[src/rtl/run_mon_pkg.sv]
// run_mon_pkg: shared state encoding and instruction constants for the run monitor
package run_mon_pkg;
  typedef enum logic [1:0] {IDLE, RUN, DRAIN, DONE} state_e;
  localparam logic [31:0] INSTR_ECALL  = 32'h00000073;
  localparam logic [31:0] INSTR_EBREAK = 32'h00100073;
endpackage

[src/rtl/sat_counter.sv]
// sat_counter: clearable up-counter that sticks at all-ones instead of wrapping
module sat_counter #(
  parameter int CNT_W = 32
) (
  input  logic             clk,
  input  logic             rst_n,
  input  logic             clr,
  input  logic             inc,
  output logic [CNT_W-1:0] q
);
  logic [CNT_W-1:0] q_q, q_d;
  always_comb q_d = clr ? '0 : (inc && !(&q_q)) ? q_q + CNT_W'(1) : q_q;
  always_ff @(posedge clk) begin
    if (!rst_n) q_q <= '0;
    else        q_q <= q_d;
  end
  assign q = q_q;
endmodule

[src/rtl/run_perf_monitor.sv]
// run_perf_monitor: run-control FSM with cycle/retire/event counters,
// cycle limit and retire watchdog for the sequential core
module run_perf_monitor
  import run_mon_pkg::*;
#(
  parameter int              XLEN         = 32,
  parameter int              NUM_EVT      = 4,
  parameter int              CNT_W        = 32,
  parameter int              MAX_CYCLES   = 1000,
  parameter int              WDOG_CYCLES  = 64,
  parameter int              DRAIN_CYCLES = 2,
  parameter logic [XLEN-1:0] HALT_INSTR   = XLEN'(INSTR_ECALL)
) (
  input  logic                     clk,
  input  logic                     rst_n,
  input  logic                     start,
  input  logic                     instr_valid,
  input  logic [XLEN-1:0]          instr,
  input  logic [XLEN-1:0]          pc,
  input  logic [NUM_EVT-1:0]       evt_in,
  output logic                     busy,
  output logic                     done,
  output logic                     halted,
  output logic                     timeout,
  output logic                     wdog_trip,
  output logic [XLEN-1:0]          halt_pc,
  output logic [CNT_W-1:0]         cycle_cnt,
  output logic [CNT_W-1:0]         retire_cnt,
  output logic [NUM_EVT*CNT_W-1:0] evt_cnt
);
  localparam logic [CNT_W-1:0] MAX_C   = CNT_W'(MAX_CYCLES);
  localparam logic [CNT_W-1:0] WDOG_C  = CNT_W'(WDOG_CYCLES);
  localparam logic [CNT_W-1:0] DRAIN_C = CNT_W'(DRAIN_CYCLES);

  if (CNT_W < 31 && MAX_CYCLES >= (1 << CNT_W)) begin : g_bad_max
    $error("MAX_CYCLES does not fit in CNT_W bits");
  end

  state_e           state_q, state_d;
  logic [CNT_W-1:0] wdog_q, wdog_d, drain_q, drain_d;
  logic [XLEN-1:0]  halt_pc_q, halt_pc_d;
  logic             halted_q, halted_d, timeout_q, timeout_d, wdog_trip_q, wdog_trip_d;
  logic             go, run, drn, halt_hit, lim_hit, wd_hit, drain_last;
  logic [CNT_W-1:0] wdog_nxt;

  always_ff @(posedge clk) begin
    if (!rst_n) state_q <= IDLE;
    else        state_q <= state_d;
  end

  always_comb begin
    go         = start && (state_q == IDLE || state_q == DONE);
    run        = state_q == RUN;
    drn        = state_q == DRAIN;
    wdog_nxt   = wdog_q + CNT_W'(1);
    halt_hit   = run && instr_valid && instr == HALT_INSTR;
    lim_hit    = run && MAX_CYCLES != 0 && cycle_cnt + CNT_W'(1) == MAX_C;
    wd_hit     = run && WDOG_CYCLES != 0 && !instr_valid && wdog_nxt == WDOG_C;
    drain_last = drn && drain_q == DRAIN_C;
    state_d    = go ? RUN :
                 halt_hit ? DRAIN :
                 (lim_hit || wd_hit || drain_last) ? DONE : state_q;
  end

  always_comb begin
    busy = state_q == RUN || state_q == DRAIN;
    done = state_q == DONE;
  end

  // Halt outranks both timeouts, and the cycle limit outranks the watchdog.
  always_comb begin
    halted_d    = go ? 1'b0 : drain_last ? 1'b1 : halted_q;
    timeout_d   = go ? 1'b0 : (!halt_hit && (lim_hit || wd_hit)) ? 1'b1 : timeout_q;
    wdog_trip_d = go ? 1'b0 : (!halt_hit && !lim_hit && wd_hit) ? 1'b1 : wdog_trip_q;
    halt_pc_d   = go ? '0 : halt_hit ? pc : halt_pc_q;
    wdog_d      = go ? '0 : run ? (instr_valid ? '0 : wdog_nxt) : wdog_q;
    drain_d     = (go || halt_hit) ? '0 : drn ? drain_q + CNT_W'(1) : drain_q;
  end

  always_ff @(posedge clk) begin
    if (!rst_n) begin
      halted_q    <= 1'b0;
      timeout_q   <= 1'b0;
      wdog_trip_q <= 1'b0;
      halt_pc_q   <= '0;
      wdog_q      <= '0;
      drain_q     <= '0;
    end else begin
      halted_q    <= halted_d;
      timeout_q   <= timeout_d;
      wdog_trip_q <= wdog_trip_d;
      halt_pc_q   <= halt_pc_d;
      wdog_q      <= wdog_d;
      drain_q     <= drain_d;
    end
  end

  assign halted    = halted_q;
  assign timeout   = timeout_q;
  assign wdog_trip = wdog_trip_q;
  assign halt_pc   = halt_pc_q;

  sat_counter #(.CNT_W(CNT_W)) u_cycle (
    .clk(clk), .rst_n(rst_n), .clr(go), .inc(run || drn), .q(cycle_cnt)
  );

  sat_counter #(.CNT_W(CNT_W)) u_retire (
    .clk(clk), .rst_n(rst_n), .clr(go), .inc(run && instr_valid), .q(retire_cnt)
  );

  for (genvar i = 0; i < NUM_EVT; i++) begin : g_evt
    sat_counter #(.CNT_W(CNT_W)) u_evt (
      .clk(clk), .rst_n(rst_n), .clr(go), .inc((run || drn) && evt_in[i]),
      .q(evt_cnt[i*CNT_W +: CNT_W])
    );
  end
endmodule

[config.mk]
export PLATFORM = asap7
export DESIGN_NAME = run_perf_monitor
export DESIGN_NICKNAME = d
export VERILOG_FILES = /design/src/rtl/run_mon_pkg.sv /design/src/rtl/sat_counter.sv /design/src/rtl/run_perf_monitor.sv
export SDC_FILE = /design/constraint.sdc
export NUM_CORES = 1
export LEC_CHECK = 0
export BUFFER_PORTS_ARGS = -buffer_cell BUFx2_ASAP7_75t_R
export CAP_MARGIN = 25
export CORE_ASPECT_RATIO = 1.2
export CORE_MARGIN = 1.2
export CORE_UTILIZATION = 24
export CORNER = BC
export DETAILED_ROUTE_END_ITERATION = 10
export PLACE_DENSITY = 0.46
export SETUP_SLACK_MARGIN = 15.0
export SYNTH_ARGS = -nofsm -noshare
export SYNTH_HDL_FRONTEND = slang
export SYNTH_SLANG_ARGS = --single-unit
[constraint.sdc]
# times in ps, capacitances in fF
create_clock -name clk -period 395 [get_ports clk]
set_clock_uncertainty 10 [all_clocks]
set_input_delay 39.5 -clock clk [delete_from_list [all_inputs] [get_ports clk]]
set_output_delay 39.5 -clock clk [all_outputs]
set_load 10 [all_outputs]
==> impl_metrics.toml, run 1 <==
[floorplan]
design.die.area_mm2 = 0.00104
coreArea_um2 = 878
die_x_um = 29.6
die_height_um = 35.0
rows = 120
io-pin-count = 301
start_util_pct = 24.2

[synth]
ys_warn_count = 1
netlist_area_um2 = 213
syn_avg_cell_area_um2 = 0.125
async_flop_share_pct = 0
ys_seq_elements = 293
synth.area.top_cells = "DFFHQNx1 (40%), AND3x1 (6.2%), NAND2x1 (5.4%), INVx1 (5.3%), OR3x1 (5.1%)"
syn_inst = 1695
synth_top_area_cell = "DFFHQNx1"
synth_cell_types = 39
synthFlopType = "DFFHQNx1"
synth.top_cell.area_share_pct = 40.2
synthesis.nets = 1767
seq_area_frac_synth_pct = 40.2

[timing]
fin_crit_sh_pct = 90.8
max_freq_ghz = 2.79
timing.final.max_slew_violations = 0
rsz0062_at_grt = "false"
min_period_ps = 359
setup_viol = 0
slew-limit-headroom_pct = 55.4
hold_viol_final = 0
tightest_slew_ps = 143
finalSetupTns_ps = 0

[layout]
regArea_um2 = 85.4
antenna_cells = 0
fillers = 4044
drive_gt1_share_pct = 37.3
final_cells = 2377
nets = 2136
area_growth_pct = 20.1
finalInstanceArea_um2 = 255
multiInputGateArea_um2 = 110

[placed_design]
dp.cells = 2244
portBuffers = 300
place_hpwl_um = 4010
gp_congestion = 0.540
placed_cell_area_um2 = 240

[grt]
grt_start_max_net_pins = 72
grt_usage_pct = 5.99
grt_pass1_wl_um = 8190
grt_pass1_vias = 15315
gr-total-overflow = 0

[pwr]
combPwrFrac_pct = 5.6
power.share.sequential_pct = 50.5
switchingPower_uw = 519
irDropWorstVdd_v = 0.00526
powerDensity_mw_per_mm2 = 8720
sw_frac_of_total_pct = 23.3
intPower_uw = 1710
p_clk_share_pct = 43.9
p_leak_uw = 0.163

[cts]
root_buffer = "BUFx8"
clock_path_buffers = 3
clkSinkCount = 293
clk-insertion-delay-late_ps = 73
path_clk_slew_ps = 13
post_cts_resized = 0
h-tree-depth = 1
cts_tree = "built"
numCtsBuffers = 18

[worst_setup_path]
rrSetupSlack_ps = 36
r2r-start = "drain_q[1]"
cp_max_fo = 7
end_kind = "flop"
critPathRequiredTime_ps = 445
crit_arrival_ps = 409
r2r_end = "drain_q[30]"
rr_worst_depth = 8
start_kind = "flop"
crit_type = "reg2reg"

[drt]
initialDrtViolationCount = 258
wl_um = 5360
wl_m2_um = 2190
first_pass_iters = 4
ant_nets = 0
routedWlPerCell_um = 2.25
dr.max_layer_used = "M5"
dr_wl_m4_um = 370
vias_per_cell = 6.70
route.m3.wl_um = 2640
drc = 0
vias = 15937

[job]
maxCapViolCount = 0

[min_path]
hold_depth = 3
min_to = "state_q[0]"
min_path_type = "in2reg"
worstHoldStart = "rst_n"

[status]
status = "finished, final reports clean"
[cells in the mapped netlist, types with 2 or more instances]
master	count
XNOR2x2	62
BUFx2	73
OAI21x1	66
NAND3x1	3
BUFx3	2
AND2x2	68
NAND2x1	131
AO22x1	4
AOI22x1	2
OR2x2	65
INVx1	260
OA21x2	38
NOR2x1	43
NOR3x1	20
AND4x1	13
OA31x2	2
AOI21x1	25
AOI211x1	11
DFFHQNx1	293
AO21x1	30
XOR2x2	10
OA211x2	57
OR3x1	124
AND3x1	151
OR4x1	70
AND5x1	6
OR2x4	3
OAI22x1	4
OR3x4	5
OR5x1	45
[worst max-delay path: stages (launching register included)]
cell and delay, ps:
DFFHQNx1 48, OR2x2 22, OR5x1 43, OR5x1 38, OR5x2 47, OR5x1 52, OR5x1 47, XOR2x2 29
AND2x2 14
[worst max-delay path by stage]
stage,slack (ps),endpoint,cells past startpoint,from
floorplan,28,drain_q[30],10,state_q[0]
global placement,34,g_evt[0].u_evt.q[30],11,state_q[1]
detailed placement,30,g_evt[0].u_evt.q[30],11,state_q[1]
CTS,33,g_evt[0].u_evt.q[30],11,state_q[1]
global route,18,g_evt[0].u_evt.q[30],11,state_q[1]
finish,36,drain_q[30],8,drain_q[1]
[logic make-up after synthesis]
| group | Yosys count | synth area share, % |
|---|---|---|
| xor+xnor | 72 | 5.43 |
| buf+inv | 337 | 8.03 |
| compound gates | 244 | 13.3 |
| simple gates | 749 | 33.0 |
| flops | 293 | 40.2 |
[flip-flops by register name, summed over array words and instances, names as in the netlist]
register       cells
halted             1
drain_q           32
state_q            2
wdog_q            32
timeout            1
wdog_trip          1
u_retire.q        32
g_evt.u_evt.q    128
halt_pc           32
u_cycle.q         32
[cell type report]
type | count | area share (%)
multi-input cells | 1065 | 43.2
repair buffers | 425 | 12.3
clock inverters | 4 | 0.257
clock buffers | 28 | 2.92
well taps | 301 | 3.44
flip-flops and latches | 293 | 33.4
inverters | 261 | 4.48
[cell usage in the layout, fill, tap and decap left out, drive strengths merged]
master and instances:
INV 264, BUF 453, AO22 4, AOI211 11, AO222 1, AOI22 2
AO221 1, NAND3 3, CKINVDC 1, OAI21 66, XNOR2 62, AOI21 25
OAI22 4, AND3 152, XOR2 10, NOR3 20, NAND2 131, DFFHQN 293
OR2 68, AO21 30, OA21 38, AO31 1, AND4 13, AND5 6
NOR2 43, AND2 68, OA22 1, OR3 129, OA31 2, AO32 1
OA211 57, OR4 70, OR5 46
[timing repair]
action,in CTS,in global routing
setup buffers,0,0
endpoints found under the hold margin,42,3
hold buffers,98,3
[stage by stage]
step | worst slack, ps | util (%) | hold WS [ps] | total power, uW
4_1_cts | 33.3 | 29.1 | 0.0976 | 2250
6_report | 36.5 | 29.1 | 6.14 | 2230
3_3_place_gp | 34.0 | 27.3 | 26.7 | 1270
3_5_place_dp | 29.8 | 27.3 | 27.0 | 1270
5_1_grt | 18.5 | 29.1 | 0.334 | 2290
2_1_floorplan | 27.8 | - | 25.3 | 1240
[power by group through the flow]
stage                     sequential [uW]  combinational, uW  clock, uW
after floorplan                      1160               79.6          0
after global placement               1160                110          0
after detailed placement             1160                110          0
after CTS                            1130                127        997
after global routing                 1120                132       1030
final                                1130                125        977
[routing by layer]
metal,up-vias,track usage (%)
M7,-,0
M1,6455,-
M3,619,12.6
M4,204,1.62
M2,8659,13.5
M6,0,0
M5,0,1.24
No activity file was read; power rests on OpenSTA's default activity.
==> inputs of run 2 (changes only) <==
==> constraint.sdc (replaced) <==
# times in ps, capacitances in fF
create_clock -name clk -period 435 [get_ports clk]
set_clock_uncertainty 10 [all_clocks]
set_input_delay 43.5 -clock clk [delete_from_list [all_inputs] [get_ports clk]]
set_output_delay 43.5 -clock clk [all_outputs]
set_load 10 [all_outputs]
==> run 2 against run 1 <==
Clock-buffer cell count is 2 lower. Cell count decreased by 1.7%. Cell area decreased by 0.97%. Die area stayed put. Wire length is 0.62% higher.
==> impl_metrics.toml, run 2 (same netlist as run 1, synthesis figures left out) <==
[floorplan]
design.die.area_mm2 = 0.00104
die_x_um = 29.6
rows = 120
io-pin-count = 301
die_height_um = 35.0
start_util_pct = 24.2
coreArea_um2 = 878

[timing]
hold_viol_final = 0
setup_viol = 0
finalSetupTns_ps = 0
timing.final.max_slew_violations = 0
holdWs_ps = 8.06
max_freq_ghz = 2.61
slew-limit-headroom_pct = 63.8
tightest_slew_ps = 116
min_period_ps = 382
rsz0062_at_grt = "false"
fin_crit_sh_pct = 87.9

[worst_setup_path]
crit_chain = "INVx1 -> NAND2x1 -> AND2x2 -> INVx1 -> AND2x2 -> OA31x2 -> NAND2x1 -> OR3x1 -> OR5x1 -> XNOR2x2 -> AND2x2"
critPathRequiredTime_ps = 484
startpoint = "state_q[1]"
crit_arrival_ps = 431
r2r-start = "state_q[1]"
cp_common_cell = "AND2x2"
max_stage_delay_ps = 62
cp_max_fo = 11
start_kind = "flop"
crit_slowest_cell = "DFFHQNx1"
crit_type = "reg2reg"
end_kind = "flop"

[cts]
root_buffer = "BUFx8"
clkSinkCount = 293
clk-insertion-delay-late_ps = 72
cts_tree = "built"
post_cts_resized = 0
h-tree-depth = 1
clock_path_buffers = 3
numCtsBuffers = 18
path_clk_slew_ps = 14

[layout]
final_cell_mix = "BUFx2 (375), DFFHQNx1 (293), INVx1 (260)"
antenna_cells = 0
drive_gt1_share_pct = 36.1
area_growth_pct = 18.9
largest_reg_flops = 128
nets = 2099
final_common_cell = "BUFx2"

[pwr]
irDropWorstVdd_v = 0.00557
p_leak_uw = 0.161
powerDensity_mw_per_mm2 = 7980

[drt]
wl_um = 5390
route.m3.wl_um = 2630
ant_nets = 0
vias = 15796
first_pass_iters = 4
initialDrtViolationCount = 268
routedWlPerCell_um = 2.31
drc = 0
dr_wl_m4_um = 403
wl_m2_um = 2160
vias_per_cell = 6.76

[placed_design]
place_hpwl_um = 4040
gp_congestion = 0.539
portBuffers = 300

[grt]
grt_start_max_net_pins = 74
gr-total-overflow = 0
grt_pass1_wl_um = 8200
grt_pass1_vias = 15160
grt_usage_pct = 6.02

[job]
maxCapViolCount = 0

[min_path]
worstHoldStart = "pc[22]"
min_path_type = "in2reg"

[status]
status = "finished, final reports clean"
[run 2: final timing paths]
kind | to | slack, ps | depth (start not counted)
max | g_evt[0].u_evt.q[30] | 53 | 11
min | halt_pc[22] | 8 | 4
max reg2reg | g_evt[0].u_evt.q[30] | 53 | 11
min reg2reg | timeout | 27 | 1
[run 2: layout make-up]
type | count | area, um^2
clock inverter | 3 | 0.525
fill | 4026 | 625
clock buffer | 26 | 7.42
inverter | 261 | 11.4
timing repair buffer | 388 | 29.1
multi-input combinational | 1065 | 110
tap | 301 | 8.78
sequential | 293 | 85.4
[run 2: timing repair]
action | in CTS | in global routing
hold buffers | 74 | 0
endpoints found under the setup margin | 0 | 0
endpoints found under the hold margin | 38 | 0
setup buffers | 0 | 0
[run 2: per-layer routing]
layer	up-vias	global-route usage [%]	share of wire, %
M6	0	0	0
M2	8520	13.6	40
M7	-	0	0
M3	708	12.5	49
M1	6378	-	-
M5	0	1.47	3.6
M4	190	1.67	7.5
[run 2: worst max-delay path, delay by kind of cell (launching register included)]
kind                   cells  cell delay [ps]
AO/OA/AOI/OAI              1               29
XOR/XNOR                   1               21
buffers and inverters      2               65
flip-flops                 1               62
AND/OR/NAND/NOR            7              174
[run 2: per-stage QoR]
stage          worst slack (ps)  instance area, um^2  instances  utilization (%)  total power (uW)
3_3_place_gp               53.3                  240       2234             27.3              1160
5_1_grt                    36.4                  253       2337             28.8              2070
2_1_floorplan              67.8                  213       1695                -              1130
3_5_place_dp               49.5                  240       2234             27.3              1160
4_1_cts                    53.8                  253       2337             28.8              2040
6_report                   52.5                  253       2337             28.8              2020
[run 2: power breakdown]
part	switching (uW)	internal [uW]
clock network	392	490
registers	4.21	1020
logic	68.4	45.0
